The PDK used here is ASAP7 with modified .lib files: the timing, capacitance and power values were changed, while the .lef, .gds and wire RC files are unchanged. All results below are for the modified .lib, and differ from what the original PDK gives.

**config.mk**
```make
export PLATFORM = asap7
export DESIGN_NAME = psec5_spi_host
export DESIGN_NICKNAME = d
export VERILOG_FILES = /design/src/rtl/psec5_spi_host.sv
export SDC_FILE = /design/constraint.sdc
export NUM_CORES = 1
export LEC_CHECK = 0
export BC_NLDM_LIB_FILES = /design/modified/asap7sc7p5t_AO_RVT_FF_nldm_211120.lib /design/modified/asap7sc7p5t_INVBUF_RVT_FF_nldm_220122.lib /design/modified/asap7sc7p5t_OA_RVT_FF_nldm_211120.lib /design/modified/asap7sc7p5t_SIMPLE_RVT_FF_nldm_211120.lib /design/modified/asap7sc7p5t_SEQ_RVT_FF_nldm_220123.lib
export BUFFER_PORTS_ARGS = -buffer_cell BUFx2_ASAP7_75t_R
export CAP_MARGIN = 20
export CORE_MARGIN = 1
export CORE_UTILIZATION = 56
export CORNER = BC
export CTS_CLUSTER_DIAMETER = 8
export DETAILED_ROUTE_END_ITERATION = 8
export HOLD_SLACK_MARGIN = 15.0
export PLACE_DENSITY_LB_ADDON = 0.05
export SLEW_MARGIN = 15
export SYNTH_ARGS = -nofsm -noshare
export SYNTH_HDL_FRONTEND = slang
export SYNTH_SLANG_ARGS = --single-unit
```
**constraint.sdc**
```tcl
# times in ps, capacitances in fF
create_clock -name clk -period 167 [get_ports clk]
set_input_delay 8.35 -clock clk [delete_from_list [all_inputs] [get_ports clk]]
set_output_delay 8.35 -clock clk [all_outputs]
set_load 2 [all_outputs]
```
**src/rtl/psec5_spi_host.sv**
```systemverilog
// Host-side transaction sequencer for the PSEC5 SPI register block: address byte, data burst, then the 8-pulse iclk reset.
// Optional command address range check is enabled by defining PSEC5_ADDR_CHECK_EN.
module psec5_spi_host #(
  parameter int CLK_DIV = 2
) (
  input  logic       clk,
  input  logic       rst,
  input  logic       cmd_valid,
  output logic       cmd_ready,
  input  logic [7:0] cmd_addr,
  input  logic [6:0] cmd_len,
  input  logic       cmd_write,
  input  logic [7:0] tx_data,
  input  logic       tx_valid,
  output logic       tx_ready,
  output logic [7:0] rx_data,
  output logic       rx_valid,
  output logic       sclk,
  output logic       iclk,
  output logic       serial_in,
  input  logic       serial_out,
  output logic       busy,
  output logic       done,
  output logic       err,
  output logic [2:0] dbg_state
);

  // Handshakes: cmd and tx transfer on a rising edge where valid & ready are both high;
  // rx_valid is a one-cycle strobe with no backpressure.

  localparam logic [2:0] S_IDLE  = 3'd0;
  localparam logic [2:0] S_ADDR  = 3'd1;
  localparam logic [2:0] S_LOAD  = 3'd2;
  localparam logic [2:0] S_SHIFT = 3'd3;
  localparam logic [2:0] S_IRST  = 3'd4;

  localparam int DIV_W = (CLK_DIV > 1) ? $clog2(CLK_DIV) : 1;
  localparam logic [DIV_W-1:0] DIV_LAST = DIV_W'(CLK_DIV - 1);
  localparam logic [DIV_W-1:0] DIV_ONE  = DIV_W'(1);

  logic [2:0]       state_q, state_d;
  logic [DIV_W-1:0] div_cnt_q, div_cnt_d;
  logic             phase_q, phase_d;
  logic [2:0]       bit_cnt_q, bit_cnt_d;
  logic [6:0]       byte_cnt_q, byte_cnt_d;
  logic [7:0]       shift_q, shift_d;
  logic             wr_q, wr_d;
  logic             sclk_q, sclk_d;
  logic             iclk_q, iclk_d;
  logic             sin_q, sin_d;
  logic [7:0]       rx_data_q, rx_data_d;
  logic             rx_valid_q, rx_valid_d;
  logic             done_q, done_d;
  logic             err_q, err_d;
  logic             phase_end;
  logic             cmd_bad;
  logic [7:0]       shift_next;

`ifdef PSEC5_ADDR_CHECK_EN
  logic [8:0] addr_end;
  // Last addressed register is addr+len-1; compare addr+len against 66 to avoid the subtract.
  assign addr_end = {1'b0, cmd_addr} + {2'b00, cmd_len};
  assign cmd_bad  = (cmd_addr == 8'd0) || (cmd_addr > 8'd65) ||
                    ((cmd_len != 7'd0) && (addr_end > 9'd66));
`else
  assign cmd_bad = 1'b0;
`endif

  assign phase_end  = (div_cnt_q == DIV_LAST);
  assign shift_next = {shift_q[6:0], serial_out};

  always_comb begin
    state_d    = state_q;
    div_cnt_d  = div_cnt_q;
    phase_d    = phase_q;
    bit_cnt_d  = bit_cnt_q;
    byte_cnt_d = byte_cnt_q;
    shift_d    = shift_q;
    wr_d       = wr_q;
    sclk_d     = sclk_q;
    iclk_d     = iclk_q;
    sin_d      = sin_q;
    rx_data_d  = rx_data_q;
    rx_valid_d = 1'b0;
    done_d     = 1'b0;
    err_d      = 1'b0;

    case (state_q)
      S_IDLE: begin
        if (cmd_valid) begin
          if (cmd_bad) begin
            err_d = 1'b1;
          end else begin
            state_d    = S_ADDR;
            shift_d    = cmd_addr;
            sin_d      = cmd_addr[7];
            byte_cnt_d = cmd_len;
            wr_d       = cmd_write;
            div_cnt_d  = '0;
            phase_d    = 1'b0;
            bit_cnt_d  = 3'd0;
            sclk_d     = 1'b0;
            iclk_d     = 1'b0;
          end
        end
      end

      S_ADDR, S_SHIFT: begin
        if (!phase_end) begin
          div_cnt_d = div_cnt_q + DIV_ONE;
        end else if (!phase_q) begin
          div_cnt_d = '0;
          phase_d   = 1'b1;
          sclk_d    = 1'b1;
        end else begin
          div_cnt_d = '0;
          phase_d   = 1'b0;
          sclk_d    = 1'b0;
          shift_d   = shift_next;
          bit_cnt_d = bit_cnt_q + 3'd1;
          if (bit_cnt_q == 3'd7) begin
            if ((state_q == S_SHIFT) && !wr_q) begin
              rx_data_d  = shift_next;
              rx_valid_d = 1'b1;
            end
            if (byte_cnt_q != 7'd0) begin
              // serial_in keeps the last data bit while waiting in LOAD.
              state_d = S_LOAD;
            end else begin
              state_d = S_IRST;
              sin_d   = 1'b0;
              iclk_d  = 1'b1;
              phase_d = 1'b1;
            end
          end else begin
            sin_d = shift_q[6];
          end
        end
      end

      S_LOAD: begin
        if (!wr_q || tx_valid) begin
          state_d    = S_SHIFT;
          shift_d    = wr_q ? tx_data : 8'h00;
          sin_d      = wr_q ? tx_data[7] : 1'b0;
          byte_cnt_d = byte_cnt_q - 7'd1;
          div_cnt_d  = '0;
          phase_d    = 1'b0;
          bit_cnt_d  = 3'd0;
        end
      end

      S_IRST: begin
        if (!phase_end) begin
          div_cnt_d = div_cnt_q + DIV_ONE;
        end else if (phase_q) begin
          div_cnt_d = '0;
          phase_d   = 1'b0;
          iclk_d    = 1'b0;
        end else begin
          div_cnt_d = '0;
          bit_cnt_d = bit_cnt_q + 3'd1;
          if (bit_cnt_q == 3'd7) begin
            state_d = S_IDLE;
            done_d  = 1'b1;
          end else begin
            phase_d = 1'b1;
            iclk_d  = 1'b1;
          end
        end
      end

      default: begin
        state_d = S_IDLE;
        sclk_d  = 1'b0;
        iclk_d  = 1'b0;
        sin_d   = 1'b0;
      end
    endcase
  end

  always_ff @(posedge clk or posedge rst) begin
    if (rst) begin
      state_q    <= S_IDLE;
      div_cnt_q  <= '0;
      phase_q    <= 1'b0;
      bit_cnt_q  <= 3'd0;
      byte_cnt_q <= 7'd0;
      shift_q    <= 8'h00;
      wr_q       <= 1'b0;
      sclk_q     <= 1'b0;
      iclk_q     <= 1'b0;
      sin_q      <= 1'b0;
      rx_data_q  <= 8'h00;
      rx_valid_q <= 1'b0;
      done_q     <= 1'b0;
      err_q      <= 1'b0;
    end else begin
      state_q    <= state_d;
      div_cnt_q  <= div_cnt_d;
      phase_q    <= phase_d;
      bit_cnt_q  <= bit_cnt_d;
      byte_cnt_q <= byte_cnt_d;
      shift_q    <= shift_d;
      wr_q       <= wr_d;
      sclk_q     <= sclk_d;
      iclk_q     <= iclk_d;
      sin_q      <= sin_d;
      rx_data_q  <= rx_data_d;
      rx_valid_q <= rx_valid_d;
      done_q     <= done_d;
      err_q      <= err_d;
    end
  end

  assign cmd_ready = (state_q == S_IDLE);
  assign busy      = (state_q != S_IDLE);
  assign tx_ready  = (state_q == S_LOAD) && wr_q;
  assign rx_data   = rx_data_q;
  assign rx_valid  = rx_valid_q;
  assign sclk      = sclk_q;
  assign iclk      = iclk_q;
  assign serial_in = sin_q;
  assign done      = done_q;
  assign err       = err_q;
  assign dbg_state = state_q;

endmodule
```
**asap7_excerpts/config.mk**
```make
# Excerpt of asap7/config.mk
# A value set with ?= is a default, which the design's own settings replace.
export DONT_USE_CELLS          = *x1p*_ASAP7* *xp*_ASAP7*
export DONT_USE_CELLS          += SDF* ICG*
export IO_PLACER_H             ?= M4
export IO_PLACER_V             ?= M5
export PLACE_DENSITY ?= 0.60
export MIN_ROUTING_LAYER       ?= M2
export MIN_CLK_ROUTING_LAYER   ?= M4
export MAX_ROUTING_LAYER       ?= M7
```
**asap7_excerpts/tech.lef**
```lef
# Excerpt of asap7/lef/asap7_tech_1x_201209.lef
LAYER M2
  TYPE ROUTING ;
  DIRECTION HORIZONTAL ;
  WIDTH 0.018 ;
  PITCH 0.045 0.036 ;
END M2
LAYER M3
  TYPE ROUTING ;
  DIRECTION VERTICAL ;
  PITCH 0.036 ;
  WIDTH 0.018 ;
END M3
LAYER M4
  TYPE ROUTING ;
  DIRECTION HORIZONTAL ;
  PITCH 0.048 ;
  WIDTH 0.024 ;
END M4
LAYER M5
  TYPE ROUTING ;
  DIRECTION VERTICAL ;
  PITCH 0.048 ;
  WIDTH 0.024 ;
END M5
LAYER M6
  TYPE ROUTING ;
  DIRECTION HORIZONTAL ;
  PITCH 0.064 ;
  WIDTH 0.032 ;
END M6
LAYER M7
  TYPE ROUTING ;
  DIRECTION VERTICAL ;
  PITCH 0.064 ;
  WIDTH 0.032 ;
  TYPE ROUTING ;
  DIRECTION VERTICAL ;
END M7
# Excerpt of asap7/lef/asap7sc7p5t_28_R_1x_220121a.lef
SITE asap7sc7p5t
  CLASS CORE ;
  SIZE 0.054 BY 0.270 ;
END asap7sc7p5t
```
**asap7_excerpts/setRC.tcl**
```tcl
# Excerpt of asap7/setRC.tcl
# Resistance in kohm and capacitance in fF, per um of wire. Final timing uses extracted values instead.
set_layer_rc -layer M2 -resistance 4.62311E-02 -capacitance 1.84542E-01
set_layer_rc -layer M3 -resistance 3.63251E-02 -capacitance 1.53955E-01
set_layer_rc -layer M4 -resistance 2.03083E-02 -capacitance 1.89434E-01
set_layer_rc -layer M5 -resistance 1.93005E-02 -capacitance 1.71593E-01
set_layer_rc -layer M6 -resistance 1.18619E-02 -capacitance 1.76146E-01
set_layer_rc -layer M7 -resistance 1.25311E-02 -capacitance 1.47030E-01
set_wire_rc -signal -resistance 3.23151E-02 -capacitance 1.73323E-01
set_wire_rc -clock -resistance 5.13971E-02 -capacitance 1.44549E-01
```
**asap7_excerpts/modified/cells.lib**
```liberty
/* modified .lib (not the original values) */
/* An excerpt, not the whole library; the values are the modified ones that the flow read. It holds,
   for a selection of cell families, the type with the most instances after synthesis of run 1. Some
   cells of the worst setup path after synthesis of run 1 are included. Some of that path's arcs
   have their delay table, with only the index points near the path's slews and loads. Of an arc's
   conditions, only those that set its delay on the path are kept. Further tables are examples, with
   their first few index points only. Units and nominal conditions, the same in each file, are given
   once. Everything else is left out. */
/* /design/modified/asap7sc7p5t_AO_RVT_FF_nldm_211120.lib (modified) */
library (asap7sc7p5t_AO_RVT_FF_nldm_211120) {
  delay_model : table_lookup;
  capacitive_load_unit (1,ff);
  leakage_power_unit : "1pW";
  time_unit : "1ps";
  voltage_unit : "1V";
  input_threshold_pct_fall : 50;
  input_threshold_pct_rise : 50;
  nom_voltage : 0.77;
  output_threshold_pct_fall : 50;
  output_threshold_pct_rise : 50;
  slew_lower_threshold_pct_fall : 10;
  slew_lower_threshold_pct_rise : 10;
  slew_upper_threshold_pct_fall : 90;
  slew_upper_threshold_pct_rise : 90;
  lu_table_template (delay_template_7x7_x1) {
    variable_1 : input_net_transition;
    variable_2 : total_output_net_capacitance;
  }
  power_lut_template (power_template_7x7_x1) {
    variable_1 : input_transition_time;
    variable_2 : total_output_net_capacitance;
  }
  cell (AO21x1_ASAP7_75t_R) {
    area : 0.08748;
    leakage_power () {
      value : 100.058;
    }
    pin (Y) {
      direction : output;
      function : "(A1 * A2) + (B)";
      timing () {
        related_pin : "A2";
        timing_sense : positive_unate;
        timing_type : combinational;
        cell_rise (delay_template_7x7_x1) {
          index_1 ("5, 10");
          index_2 ("0.72, 1.44, 2.88");
          values ( \
            "11.0275, 13.0482, 16.6677", \
            "12.258, 14.2759, 17.8991" \
          );
        }
      }
      internal_power () {
        related_pin : "B";
        when : "(!A1 * !A2)";
        rise_power (power_template_7x7_x1) {
          index_1 ("5, 10");
          index_2 ("0.72, 1.44, 2.88");
          values ( \
            "0.210511, 0.220415, 0.229003", \
            "0.200404, 0.208553, 0.217442" \
          );
        }
      }
    }
    pin (A1) {
      direction : input;
      capacitance : 0.465006;
    }
    pin (A2) {
      direction : input;
      capacitance : 0.47563;
    }
    pin (B) {
      direction : input;
      capacitance : 0.475847;
    }
  }
}
/* /design/modified/asap7sc7p5t_INVBUF_RVT_FF_nldm_220122.lib (modified) */
library (asap7sc7p5t_INVBUF_RVT_FF_nldm_211120) {
  lu_table_template (delay_template_7x7_x1) {
    variable_1 : input_net_transition;
    variable_2 : total_output_net_capacitance;
  }
  cell (BUFx2_ASAP7_75t_R) {
    area : 0.0729;
    leakage_power () {
      value : 124.379;
    }
    pin (Y) {
      direction : output;
      function : "A";
    }
    pin (A) {
      direction : input;
      capacitance : 0.450093;
    }
  }
  cell (BUFx6f_ASAP7_75t_R) {
    area : 0.1458;
    pin (Y) {
      direction : output;
      function : "A";
      timing () {
        related_pin : "A";
        timing_sense : positive_unate;
        timing_type : combinational;
        cell_rise (delay_template_7x7_x1) {
          index_1 ("10, 20");
          index_2 ("5.76, 11.52");
          values ( \
            "11.7007, 14.0594", \
            "13.7701, 16.139" \
          );
        }
      }
    }
    pin (A) {
      direction : input;
      capacitance : 1.03986;
    }
  }
  cell (INVx1_ASAP7_75t_R) {
    area : 0.04374;
    leakage_power () {
      value : 43.3795;
    }
    pin (Y) {
      direction : output;
      function : "!A";
      timing () {
        related_pin : "A";
        timing_sense : negative_unate;
        timing_type : combinational;
        cell_rise (delay_template_7x7_x1) {
          index_1 ("5, 10, 20");
          index_2 ("0.72, 1.44");
          values ( \
            "4.27289, 5.8976", \
            "5.48885, 7.2811", \
            "7.20966, 9.59032" \
          );
        }
      }
    }
    pin (A) {
      direction : input;
      capacitance : 0.670042;
    }
  }
}
/* /design/modified/asap7sc7p5t_OA_RVT_FF_nldm_211120.lib (modified) */
library (asap7sc7p5t_OA_RVT_FF_nldm_211120) {
  lu_table_template (delay_template_7x7_x1) {
    variable_1 : input_net_transition;
    variable_2 : total_output_net_capacitance;
  }
  power_lut_template (power_template_7x7_x1) {
    variable_1 : input_transition_time;
    variable_2 : total_output_net_capacitance;
  }
  cell (OA21x2_ASAP7_75t_R) {
    area : 0.10206;
    leakage_power () {
      value : 171.67;
    }
    pin (Y) {
      direction : output;
      function : "(A1 * B) + (A2 * B)";
      timing () {
        related_pin : "B";
        timing_sense : positive_unate;
        timing_type : combinational;
        when : "(A1 * !A2)";
        cell_rise (delay_template_7x7_x1) {
          index_1 ("5, 10");
          index_2 ("1.44, 2.88");
          values ( \
            "11.1922, 12.9523", \
            "11.8257, 13.5847" \
          );
        }
      }
      internal_power () {
        related_pin : "B";
        when : "(!A1 * A2)";
        rise_power (power_template_7x7_x1) {
          index_1 ("5, 10");
          index_2 ("1.44, 2.88");
          values ( \
            "0.320595, 0.335431", \
            "0.311883, 0.325735" \
          );
        }
      }
    }
    pin (A1) {
      direction : input;
      capacitance : 0.599806;
    }
    pin (A2) {
      direction : input;
      capacitance : 0.629035;
    }
    pin (B) {
      direction : input;
      capacitance : 0.617231;
    }
  }
}
/* /design/modified/asap7sc7p5t_SIMPLE_RVT_FF_nldm_211120.lib (modified) */
library (asap7sc7p5t_SIMPLE_RVT_FF_nldm_250407) {
  lu_table_template (delay_template_7x7) {
    variable_1 : input_net_transition;
    variable_2 : total_output_net_capacitance;
  }
  cell (AND3x1_ASAP7_75t_R) {
    area : 0.08748;
    cell_leakage_power : 84.4718;
    leakage_power () {
      value : 84.4718;
    }
    pin (Y) {
      direction : output;
      function : "(A * B * C)";
    }
    pin (A) {
      direction : input;
      capacitance : 0.607589;
    }
    pin (B) {
      direction : input;
      capacitance : 0.569576;
    }
    pin (C) {
      direction : input;
      capacitance : 0.600238;
    }
  }
  cell (AND5x2_ASAP7_75t_R) {
    area : 0.2916;
    pin (Y) {
      direction : output;
      function : "(A * B * C * D * E)";
      timing () {
        related_pin : "E";
        timing_sense : positive_unate;
        timing_type : combinational;
        cell_rise (delay_template_7x7) {
          index_1 ("5, 10");
          index_2 ("5.76, 11.52");
          values ( \
            "22.9762, 28.7917", \
            "23.4993, 29.317" \
          );
        }
      }
    }
    pin (A) {
      direction : input;
      capacitance : 1.01057;
    }
    pin (B) {
      direction : input;
      capacitance : 0.965898;
    }
    pin (C) {
      direction : input;
      capacitance : 0.995463;
    }
    pin (D) {
      direction : input;
      capacitance : 0.964494;
    }
    pin (E) {
      direction : input;
      capacitance : 0.953594;
    }
  }
  cell (NAND2x1_ASAP7_75t_R) {
    area : 0.08748;
    cell_leakage_power : 113.916;
    leakage_power () {
      value : 113.916;
    }
    pin (Y) {
      direction : output;
      function : "(!A) + (!B)";
      timing () {
        related_pin : "B";
        timing_sense : negative_unate;
        timing_type : combinational;
        cell_rise (delay_template_7x7) {
          index_1 ("20, 40, 80");
          index_2 ("2.88, 5.76, 11.52");
          values ( \
            "13.8118, 20.0147, 32.2396", \
            "18.2391, 25.5092, 37.8023", \
            "24.5474, 34.1709, 48.855" \
          );
        }
      }
    }
    pin (A) {
      direction : input;
      capacitance : 0.884764;
    }
    pin (B) {
      direction : input;
      capacitance : 0.886051;
    }
  }
  cell (NOR2x1_ASAP7_75t_R) {
    area : 0.08748;
    cell_leakage_power : 62.8459;
    leakage_power () {
      value : 62.8459;
    }
    pin (Y) {
      direction : output;
      function : "(!A * !B)";
      timing () {
        related_pin : "A";
        timing_sense : negative_unate;
        timing_type : combinational;
        cell_rise (delay_template_7x7) {
          index_1 ("5, 10");
          index_2 ("0.72, 1.44");
          values ( \
            "6.10934, 7.81028", \
            "7.20671, 8.96194" \
          );
        }
      }
    }
    pin (A) {
      direction : input;
      capacitance : 0.904235;
    }
    pin (B) {
      direction : input;
      capacitance : 0.916478;
    }
  }
  cell (OR2x2_ASAP7_75t_R) {
    area : 0.08748;
    pin (Y) {
      direction : output;
      function : "(A) + (B)";
      timing () {
        related_pin : "B";
        timing_sense : positive_unate;
        timing_type : combinational;
        cell_rise (delay_template_7x7) {
          index_1 ("20, 40, 80");
          index_2 ("1.44, 2.88");
          values ( \
            "13.1863, 14.92", \
            "16.0456, 17.8261", \
            "19.8099, 21.6747" \
          );
        }
      }
    }
    pin (A) {
      direction : input;
      capacitance : 0.585601;
    }
    pin (B) {
      direction : input;
      capacitance : 0.583483;
    }
  }
  cell (OR3x1_ASAP7_75t_R) {
    area : 0.08748;
    cell_leakage_power : 72.0786;
    leakage_power () {
      value : 72.0786;
    }
    pin (Y) {
      direction : output;
      function : "(A) + (B) + (C)";
    }
    pin (A) {
      direction : input;
      capacitance : 0.666769;
    }
    pin (B) {
      direction : input;
      capacitance : 0.625451;
    }
    pin (C) {
      direction : input;
      capacitance : 0.659193;
    }
  }
  cell (TIEHIx1_ASAP7_75t_R) {
    area : 0.04374;
    cell_leakage_power : 1.36646;
    leakage_power () {
      value : 1.36646;
    }
    pin (H) {
      direction : output;
      function : "1";
    }
  }
}
/* /design/modified/asap7sc7p5t_SEQ_RVT_FF_nldm_220123.lib (modified) */
library (asap7sc7p5t_SEQ_RVT_FF_nldm_220123) {
  lu_table_template (delay_template_7x7) {
    variable_1 : input_net_transition;
    variable_2 : total_output_net_capacitance;
  }
  power_lut_template (passive_power_template_7x1) {
    variable_1 : input_transition_time;
  }
  cell (DFFASRHQNx1_ASAP7_75t_R) {
    area : 0.37908;
    leakage_power () {
      value : 224.992;
    }
    pin (QN) {
      direction : output;
      function : "IQN";
      timing () {
        related_pin : "CLK";
        timing_sense : non_unate;
        timing_type : rising_edge;
        cell_fall (delay_template_7x7) {
          index_1 ("5, 10, 20");
          index_2 ("2.88, 5.76");
          values ( \
            "45.3539, 54.6982", \
            "46.8457, 56.1872", \
            "49.5661, 58.9081" \
          );
        }
      }
    }
    pin (CLK) {
      direction : input;
      capacitance : 0.578625;
      internal_power () {
        when : "(!D * !RESETN * !SETN * !QN)";
        rise_power (passive_power_template_7x1) {
          index_1 ("5, 10");
          values ( \
            "0.67569, 0.665913" \
          );
        }
      }
    }
    pin (D) {
      direction : input;
      capacitance : 0.716943;
    }
    pin (RESETN) {
      direction : input;
      capacitance : 0.923345;
    }
    pin (SETN) {
      direction : input;
      capacitance : 1.33913;
    }
    ff (IQN,IQNN) {
      clear : "!SETN";
      clocked_on : "CLK";
      next_state : "!D";
      preset : "!RESETN";
    }
  }
}
```
Results with the modified .lib:
### The excerpt's cells in the synthesized netlist of run 1

Instances and area
* DFFASRHQNx1: count 36, area 13.647 um^2
* INVx1: count 36, area 1.575 um^2
* OA21x2: count 28, area 2.858 um^2
* AO21x1: count 28, area 2.449 um^2
* NAND2x1: count 15, area 1.312 um^2
* AND3x1: count 14, area 1.225 um^2
* OR3x1: count 14, area 1.225 um^2
* BUFx2: count 10, area 0.729 um^2
* NOR2x1: count 6, area 0.525 um^2
* OR2x2: count 4, area 0.350 um^2
* BUFx6f: count 3, area 0.437 um^2
* AND5x2: count 1, area 0.292 um^2
* TIEHIx1: count 1, area 0.044 um^2
* other types (18): count 58, area 6.619 um^2
* total: count 254, area 33.286 um^2

### Worst setup path after synthesis of run 1, arc by arc

Ideal clock, no wire load.

* kind: register -> register
* clock arrival at the launching flip-flop: 0.0 ps

Arc by arc
* DFFASRHQNx1: pins CLK to QN, edges rise to fall, input slew 0.0 ps, load 3.02 fF, arc delay 44.3 ps, arrival at the output 44.3 ps
* NAND2x1: pins B to Y, edges fall to rise, input slew 26.7 ps, load 4.39 fF, arc delay 18.7 ps, arrival at the output 63.1 ps
* OR2x2: pins B to Y, edges rise to rise, input slew 26.3 ps, load 1.84 fF, arc delay 14.6 ps, arrival at the output 77.6 ps
* AO21x1: pins A2 to Y, edges rise to rise, input slew 7.0 ps, load 0.95 fF, arc delay 12.2 ps, arrival at the output 89.8 ps
* AND5x2: pins E to Y, edges rise to rise, input slew 8.3 ps, load 4.45 fF, arc delay 22.0 ps, arrival at the output 111.8 ps
* BUFx6f: pins A to Y, edges rise to rise, input slew 13.4 ps, load 6.00 fF, arc delay 12.5 ps, arrival at the output 124.3 ps
* AO21x1: pins A2 to Y, edges rise to rise, input slew 7.7 ps, load 0.62 fF, arc delay 11.4 ps, arrival at the output 135.7 ps
* OA21x2: pins B to Y, edges rise to rise, input slew 6.6 ps, load 0.72 fF, arc delay 10.5 ps, arrival at the output 146.2 ps

* arrival: 146.2 ps
* required time: 152.9 ps
* slack: 6.7 ps

Results with the modified .lib:
==> results.toml, run 1 <==
[finish]
final_net_count = 446
layout-drive-gt1-share_pct = 47.4
syn2layout_area_growth_pct = 38.5
final_cell_area_um2 = 46.1
final_cells = 474
nFillCells = 299
diodes = 0

[critical_path]
crit_type = "reg2reg"
crit_fanout = 14
critical_path_depth = 7
start_kind = "flop"
critical_path.max_stage_delay_ps = 44
critPathTopFamily = "simple AND/OR/NAND/NOR gates"
worst-r2r-cell-count = 7
cp-end-kind = "flop"
required_ps = 188
crit_chain = "BUFx6f -> NAND2x1 -> OR2x2 -> AO21x1 -> AND5x2 -> NAND2x2 -> AOI211x1"
path_buf_inv = 1
crit_slowest_cell = "DFFASRHQNx1"
cp.arrival_ps = 185

[synth]
ys_ff_latch = 36
ys_warn_count = 1
synthCells = 254
synth.distinct_cells = 31
synth_top_flop_cell = "DFFASRHQNx1"
yosysSeqAreaShare_pct = 41.0
synth_top_cell_area_share_pct = 41.0
synth-async-reset-ratio_pct = 100
synth_commonest_cells = "DFFASRHQNx1 (36), INVx1 (36), AO21x1 (28), OA21x2 (28), NAND2x1 (15)"
syn_area_per_cell_um2 = 0.131
yosysTopAreaCell = "DFFASRHQNx1"
synth_area_leaders = "DFFASRHQNx1 (41%), OA21x2 (8.6%), AO21x1 (7.4%)"
synth.cell_area_um2 = 33.3

[sta]
setup_viol = 0
max_freq_mhz = 6070
fin_ws_ps = 2.13
tightest_slew_ps = 84.1
relSlewSlack_pct = 73.7
finClkSkew_ps = 3.33
post-route-period-util_pct = 98.7
drv_slew = 0
finalHoldViolations = 0
min_period_ps = 165
rsz0062_at_grt = "yes"

[placement]
placed_area_um2 = 40.3
dp.cells = 396
gp_congestion = 0.549
portBuffers = 47
place_ws_ps = 7.64
dp_hpwl_um = 518

[power]
leakage_nw = 31.5
ir_drop_mv = 14.5
p_int_w = 0.00214
powerDensity_nw_per_um2 = 65200
p_seq_share_pct = 32.0
comb_power_share_pct = 60.7
p_sw_share_pct = 28.7
p_sw_w = 0.000862
clkPwrFrac_pct = 7.4

[floorplanning]
placementRows = 28
core_um2 = 58.0
die_y_um = 9.71
start_util_pct = 57.4
ios = 49
die_x_um = 9.71
dieArea_um2 = 94.3

[clock_tree]
cts_max_level = 2
cts_tree = "done"
cts.clk_slew.worst_paths_ps = 24
clock_latency_ps = 31
clockRootBuffer = "BUFx2"
ctsResizeCount = 0
cts.sinks = 36
cts_inserted_buffers = 5
clockBufferDepth = 2

[detailed_routing]
drt-initial-drc-count = 85
post-route-drc-count = 0
vias = 3044
drt-wirelength-per-cell_um = 1.68
first_pass_iters = 3
drt-total-wl_um = 794
ant_nets = 0
viasPerCell = 6.42

[run_status]
status = "finished clean"

[global_routing]
grt_pass1_vias = 2806
grt_usage_pct = 10.2
grt-ovfl-total = 0
grt_pass1_wl_um = 1260
grt_start_max_net_pins = 37

[worst_hold_path]
hold_class = "in2async"

[job]
cap_violations = 0
==> repair_timing <==
action | in CTS | in global routing
endpoints found under the hold margin | 55 | 0
setup buffers | 0 | 2
hold buffers | 68 | 0
endpoints found under the setup margin | 0 | 8
==> state kept, by name, summed over array words and instances (netlist names) <==
| register | cells |
|---|---|
| phase_q | 1 |
| wr_q | 1 |
| iclk | 1 |
| shift_q | 7 |
| sclk | 1 |
| bit_cnt_q | 3 |
| done | 1 |
| div_cnt_q | 1 |
| byte_cnt_q | 7 |
| serial_in | 1 |
| dbg_state | 3 |
| rx_valid | 1 |
| rx_data | 8 |
==> power groups by stage <==
stage | Sequential [W] | Combinational, W | Clock [W]
5_1_grt | 0.000965 | 0.00188 | 0.000231
2_1_floorplan | 0.000982 | 0.00140 | 0
3_3_place_gp | 0.000978 | 0.00161 | 0
6_report | 0.000961 | 0.00182 | 0.000221
3_5_place_dp | 0.000978 | 0.00162 | 0
4_1_cts | 0.000959 | 0.00178 | 0.000224
==> final cells by class <==
class / count / area [µm²] / area share (%)
timing repair buffer: 138 / 10.5 / 22.8
tap: 56 / 1.63 / 3.54
tie: 37 / 1.62 / 3.51
clock buffer: 6 / 0.481 / 1.04
inverter: 39 / 1.81 / 3.92
clock inverter: 2 / 0.160 / 0.348
multi-input combinational: 160 / 16.2 / 35.2
sequential: 36 / 13.6 / 29.6
==> metal layers <==
layer	global-route usage, %	up-vias	wire length (µm)
M3	22.2	220	418
M1	-	1163	-
M7	0	-	0
M5	3.12	0	26
M2	21.5	1630	269
M4	2.45	31	79
M6	0	0	0
==> worst paths after layout <==
path,from,to,slack (ps)
setup / recovery,dbg_state[0]$_DFFE_PP0P_,byte_cnt_q[1]$_DFFE_PP0P_,2
hold / removal,rst,rx_valid$_DFF_PP0_,17
setup reg to reg,dbg_state[0]$_DFFE_PP0P_,byte_cnt_q[1]$_DFFE_PP0P_,2
hold reg to reg,byte_cnt_q[3]$_DFFE_PP0P_,byte_cnt_q[3]$_DFFE_PP0P_,36
max in group asynchronous,rst,iclk$_DFFE_PP0P_,122
min in group clk,cmd_valid,shift_q[0]$_DFFE_PP0P_,18
==> worst register-to-register path, stage by stage, from the launching register on <==
cell         delay (ps)
DFFASRHQNx1          44
BUFx6f               15
NAND2x1              12
OR2x2                13
AO21x1               13
AND5x2               28
NAND2x2              17
AOI211x1             12
==> cells in the final DEF, fill, tap and decap left out <==
cell type	n
AND4x1	4
OAI22x1	6
NOR2x1	6
INVx5	1
OA211x2	5
BUFx2	120
INVx1	36
AO221x1	7
OR3x2	1
BUFx3	21
NAND2x2	1
AOI21x1	5
OR4x1	2
OA21x2	28
AO32x1	6
INVx3	2
OR3x1	14
BUFx6f	2
OR2x2	4
AO21x1	28
AND3x1	14
AND2x2	8
INVx2	1
BUFx5	1
INVx4	1
DFFASRHQNx1	36
AND5x2	1
TIEHIx1	36
NOR2x2	1
AOI211x1	1
OAI21x1	3
TIELOx1	1
NAND2x1	15
==> logic make-up after synthesis <==
| kind of cell | count (synthesis) | share of synthesized area [%] |
|---|---|---|
| and+or+nand+nor | 71 | 19.9 |
| other | 2 | 0.263 |
| DFF | 36 | 41.0 |
| AOI/OAI and AO/OA | 89 | 28.8 |
| buffers and inverters | 56 | 9.99 |
==> metrics by stage <==
step	TNS [ps]	util, %	hold WS, ps	power [W]
final	0	79.5	17.0	0.00301
after global routing	-1.13	79.5	17.8	0.00307
after CTS	0	79.2	17.2	0.00296
after detailed placement	0	69.5	17.5	0.00260
after global placement	0	69.5	17.0	0.00259
after floorplan	0	-	6.73	0.00238
Power figures use the tool's default switching activity.
==> run 2, diff against run 1 <==
CORE_UTILIZATION = 51   (was 56)
clock period = 140 ps   (was 167 ps; I/O delays follow)
Results with the modified .lib:
==> run 2 against run 1 <==
Against the previous run: the run now ends with negative setup slack unresolved; critical path type unchanged; register-to-register slack worse by 23 ps; routed wire length up 17%; utilization up 4.0 points; power up 38%; via count up 11%; largest power group unchanged; critical path depth unchanged; fmax up 2.2%.
==> results.toml, run 2 (synthesized netlist as in run 1, its figures left out) <==
[sta]
finClkSkew_ps = 4.30
post-route-period-util_pct = 115
min_period_ps = 161
max_freq_mhz = 6200
finalHoldViolations = 0
fin_ws_ps = -21.3
drv_slew = 0
relSlewSlack_pct = 74.9
setup_viol = 40
tightest_slew_ps = 80.4
rsz0062_at_grt = "yes"
whs_ps = 17.4

[detailed_routing]
post-route-drc-count = 0
vias = 3382
ant_nets = 0
viasPerCell = 6.41
first_pass_iters = 4
drt-initial-drc-count = 92
drt-wirelength-per-cell_um = 1.77
drt-total-wl_um = 932

[critical_path]
worst-r2r-cell-count = 7
crit_type = "reg2reg"
required_ps = 158
rrSetupSlack_ps = -21
worstReg2RegStart = "dbg_state[0]$_DFFE_PP0P_"
cp-end-kind = "flop"
reg2reg_to = "phase_q$_DFFE_PP0P_"
start_kind = "flop"
startpoint = "dbg_state[0]$_DFFE_PP0P_"
crit_end = "phase_q$_DFFE_PP0P_"
cp.arrival_ps = 180
crit_fanout = 5

[finish]
mostFrequentLayoutCells = "BUFx2 (126), BUFx3 (53), DFFASRHQNx1 (36), TIEHIx1 (36), INVx1 (35)"
diodes = 0
syn2layout_area_growth_pct = 58.0
nFillCells = 278
finish.utilization_pct = 83.5
final_cells = 528
largest_reg_flops = 8
layout-drive-gt1-share_pct = 56.0
final_net_count = 498
final_common_cell = "BUFx2"

[floorplanning]
ios = 49
placementRows = 29
dieArea_um2 = 102
die_y_um = 10.1
core_um2 = 63.0
start_util_pct = 52.8
die_x_um = 10.1

[run_status]
status = "finished with violations"
violations = "negative setup slack"

[placement]
dp_hpwl_um = 559
portBuffers = 47
place_ws_ps = -15.4
gp_congestion = 0.576
dp.cells = 430

[job]
cap_violations = 0

[clock_tree]
cts.sinks = 36
cts_inserted_buffers = 5
cts_tree = "done"
cts.clk_slew.worst_paths_ps = 26
clockRootBuffer = "BUFx2"
clock_latency_ps = 32
cts_max_level = 2
clockBufferDepth = 2

[global_routing]
grt_pass1_vias = 3159
grt-ovfl-total = 0
grt_pass1_wl_um = 1460
grt_usage_pct = 11.3
grt_start_max_net_pins = 37

[worst_hold_path]
hold_class = "in2reg"

[power]
power_w = 0.00415
powerDensity_nw_per_um2 = 78900
leakage_nw = 41.7
ir_drop_mv = 22.9
run 2: area by class of cell:
cell class | count | area (µm²) | area share (%)
Sequential cell | 36 | 13.6 | 25.9
Clock buffer | 7 | 0.831 | 1.58
Multi-Input combinational cell | 161 | 17.1 | 32.6
Tie cell | 37 | 1.62 | 3.08
Clock inverter | 1 | 0.0875 | 0.166
Tap cell | 58 | 1.69 | 3.22
Timing Repair Buffer | 189 | 15.8 | 30.0
Inverter | 39 | 1.84 | 3.49
run 2: worst max-delay path, cell delays in order, from the launching register on:
cell and delay [ps]:
DFFASRHQNx1 51, BUFx6f 15, INVx4 5, AO21x1 13, AO32x1 22, OA211x2 19, INVx1 4, AO32x1 16
run 2: routing by layer:
layer	vias up	track usage, %	wire, µm
M6	0	0	0
M2	1783	23.5	297
M1	1271	-	-
M3	286	24.9	487
M4	42	2.80	106
M7	-	0	0
M5	0	3.25	40
run 2: worst min-delay path by stage:
stage / start / end / slack [ps] / depth (start not counted)
6_report: cmd_len[2] / byte_cnt_q[2]$_DFFE_PP0P_ / 17 / 7
4_1_cts: cmd_valid / shift_q[0]$_DFFE_PP0P_ / 16 / 5
5_1_grt: cmd_len[2] / byte_cnt_q[2]$_DFFE_PP0P_ / 17 / 7
3_3_place_gp: cmd_len[6] / byte_cnt_q[6]$_DFFE_PP0P_ / 16 / 3
2_1_floorplan: cmd_len[6] / byte_cnt_q[6]$_DFFE_PP0P_ / 5 / 2
3_5_place_dp: cmd_len[6] / byte_cnt_q[6]$_DFFE_PP0P_ / 16 / 3
run 2: where the power goes:
group	switching, W	internal [W]
clock network	0.000149	0.000225
registers	0.0000717	0.00107
logic	0.000908	0.00173
total	0.00113	0.00302
run 2: repair_timing:
action	4_1_cts	5_1_grt
setup buffers	12	3
gates resized for setup	25	4
gates cloned	1	0
hold buffers	76	0
pin swaps	24	7
endpoints found under the hold margin	53	0
setup endpoints to repair	38	41
run 2: per-stage QoR:
stage	setup TNS, ps	cell area (µm²)
finish	-550	52.6
global route	-614	52.6
detailed placement	-220	43.6
floorplan	-171	35.4
CTS	-286	52.1
global placement	-188	43.6
==> run 3, diff against run 2 <==
ABC_AREA = 1   (was unset)
CORE_UTILIZATION = 52   (was 51)
Results with the modified .lib:
==> run 3 against run 2 <==
Against the previous run: the flow still finishes with violations (negative setup slack); sequential share of layout area decreased by 2.1 points; worst hold slack worse by 1.5 ps; clock power shrank 30%; synthesized cell count rose by 12%; fmax up 9.1%; flip-flop and latch count is the same; clock-buffer cell count decreased by 2; first-iteration DRC count fell by 38%; routed wire length shrank 1.2%; utilization up 1.3 points; final cell count rose by 9.1%; synthesized area up 9.9%.
==> results.toml, run 3 <==
[synth]
synth.distinct_cells = 27
syn_area_per_cell_um2 = 0.129
synth_top_flop_cell = "DFFASRHQNx1"
synth_top_cell_area_share_pct = 37.3
synth_area_leaders = "DFFASRHQNx1 (37%), OAI21x1 (13%), NAND2x1 (7.2%)"
yosysSeqAreaShare_pct = 37.3
synth_commonest_cells = "INVx1 (44), OAI21x1 (40), DFFASRHQNx1 (36), NAND2x1 (30), NOR2x1 (22)"
synthCells = 284
yosys.cell_count.top_type = "INVx1"
synth-async-reset-ratio_pct = 100
ys_ff_latch = 36
ys_warn_count = 1
synth.cell_area_um2 = 36.6
yosysTopAreaCell = "DFFASRHQNx1"

[clock_tree]
clockBufferDepth = 2
clockRootBuffer = "BUFx2"
cts.sinks = 36
cts_inserted_buffers = 5
cts_max_level = 2
cts_tree = "done"
cts.clk_slew.worst_paths_ps = 25
clock_latency_ps = 32

[worst_hold_path]
whs_endpoint = "shift_q[5]$_DFFE_PP0P_"
min_from = "tx_data[5]"
hold_class = "in2reg"
worstHoldPathCells = 7

[run_status]
violations = "negative setup slack"
status = "finished with violations"

[sta]
max_freq_mhz = 6760
setup_viol = 28
fin_ws_ps = -7.84
finalHoldViolations = 0
tns_ps = -119
rsz0062_at_grt = "yes"
finClkSkew_ps = 3.35
post-route-period-util_pct = 106
relSlewSlack_pct = 76.8
drv_slew = 0
min_period_ps = 148
tightest_slew_ps = 74.1

[critical_path]
crit_type = "reg2reg"
worstReg2RegStart = "dbg_state[0]$_DFFE_PP0P_"
start_kind = "flop"
crit_chain = "BUFx6f -> NAND2x2 -> NOR2x2 -> NAND2x2 -> NAND2x2 -> OR3x1 -> BUFx6f -> OAI21x1"
crit_slowest_cell = "DFFASRHQNx1"
cp-end-kind = "flop"
startpoint = "dbg_state[0]$_DFFE_PP0P_"
crit_fanout = 7
cp.arrival_ps = 168
reg2reg_to = "shift_q[3]$_DFFE_PP0P_"
crit_path_frequent_cell = "NAND2x2"
worst-r2r-cell-count = 8
rrSetupSlack_ps = -8
critical_path.max_stage_delay_ps = 49
required_ps = 160

[finish]
diodes = 0
final_net_count = 544
finish.utilization_pct = 84.8
largest_reg_flops = 8
syn2layout_area_growth_pct = 56.2
mostFrequentLayoutCells = "BUFx2 (148), BUFx3 (42), INVx1 (41), OAI21x1 (40)"
layout-drive-gt1-share_pct = 51.4
final_common_cell = "BUFx2"

[job]
cap_violations = 0

[detailed_routing]
drt-total-wl_um = 921
ant_nets = 0
wl_m2_um = 302
vias = 3327
m4WireLength_um = 84
first_pass_iters = 3
drt-initial-drc-count = 57
viasPerCell = 5.78
drt-wirelength-per-cell_um = 1.60
post-route-drc-count = 0
dr_wl_m3_um = 505

[floorplanning]
die_y_um = 10.4
start_util_pct = 54.3
placementRows = 30
ios = 49
core_um2 = 67.4
dieArea_um2 = 108
die_x_um = 10.4

[power]
power_w = 0.00373
powerDensity_nw_per_um2 = 65200
ir_drop_mv = 15.8
leakage_nw = 46.5

[global_routing]
grt_pass1_wl_um = 1500
grt_start_max_net_pins = 37
grt-ovfl-total = 0
grt_pass1_vias = 3292
grt_usage_pct = 10.8

[placement]
dp_hpwl_um = 582
portBuffers = 47
gp_congestion = 0.532
-- run 3: changes by cell type in the layout (fill, tap and decap cells not counted), sizes merged, moves of 7 or more --
cell	change
OAI21	+37
NAND2	+18
NOR2	+18
OA21	-17
OR3	-14
AO21	-11
INV	+10
BUF	+8
AO221	-7
NAND3	+7
-- run 3: worst max-delay path: cells and delay by family (launching register included) --
family          cells  cell delay (ps)
flops               1               49
buf+inv             2               28
simple gates        5               50
compound gates      1                7
-- run 3: layout make-up --
cell class	count	area, µm²
inverters	47	2.19
clock buffers	5	0.365
multi-input cells	189	21.1
repair buffers	199	16.2
fillers	300	10.2
tie cells	37	1.62
well taps	60	1.75
clock inverters	3	0.262
flip-flops and latches	36	13.6
-- run 3: power breakdown --
group          leakage (nW)  internal [W]  switching [W]
logic                  41.2       0.00134       0.000982
registers              4.68       0.00106      0.0000859
clock network         0.571     0.0000976       0.000162
-- run 3: kinds of logic (layout without fill, tap and decap cells) --
kind of cell           Yosys count  in the layout  share of synthesized area [%]
AND/OR/NAND/NOR                104            106                           27.7
AO/OA/AOI/OAI                   80             80                           24.3
buffers and inverters           59            254                           9.09
flip-flops                      36             36                           37.3
XOR/XNOR                         3              3                           1.32
other                            2             37                          0.239
-- run 3: how the worst max path moves through the flow --
stage                                    end  depth (start not counted)
floorplan             shift_q[0]$_DFFE_PP0P_                          8
global placement    dbg_state[2]$_DFFE_PP0P_                          8
detailed placement  dbg_state[2]$_DFFE_PP0P_                          9
CTS                   shift_q[4]$_DFFE_PP0P_                          8
global route          shift_q[3]$_DFFE_PP0P_                          8
finish                shift_q[3]$_DFFE_PP0P_                          8
-- run 3: repair_timing --
item	in CTS	in global routing
pin swaps	19	4
cloned	1	2
setup endpoints to repair	33	36
resized for setup	23	7
hold buffers	97	0
setup buffers	14	0
hold endpoints to repair	62	0
-- run 3: metal layers --
layer  part of all wire, %  global-route usage [%]  vias to the layer above
M1                       -                       -                     1342
M6                       0                       0                        0
M2                      33                    21.2                     1761
M3                      55                    24.9                      190
M7                       0                       0                        -
M4                     9.1                    2.68                       34
M5                     3.1                    2.94                        0
-- run 3: per-stage QoR --
stage | worst slack [ps] | cells | hold slack, ps | area [µm²]
after floorplan | -9.25 | 319 | 5.67 | 38.2
after global placement | -0.794 | 454 | 16.4 | 46.3
after detailed placement | -2.73 | 454 | 16.2 | 46.3
after CTS | -5.53 | 574 | 15.1 | 56.5
after global routing | -11.3 | 576 | 15.8 | 57.2
final | -7.84 | 576 | 15.9 | 57.2
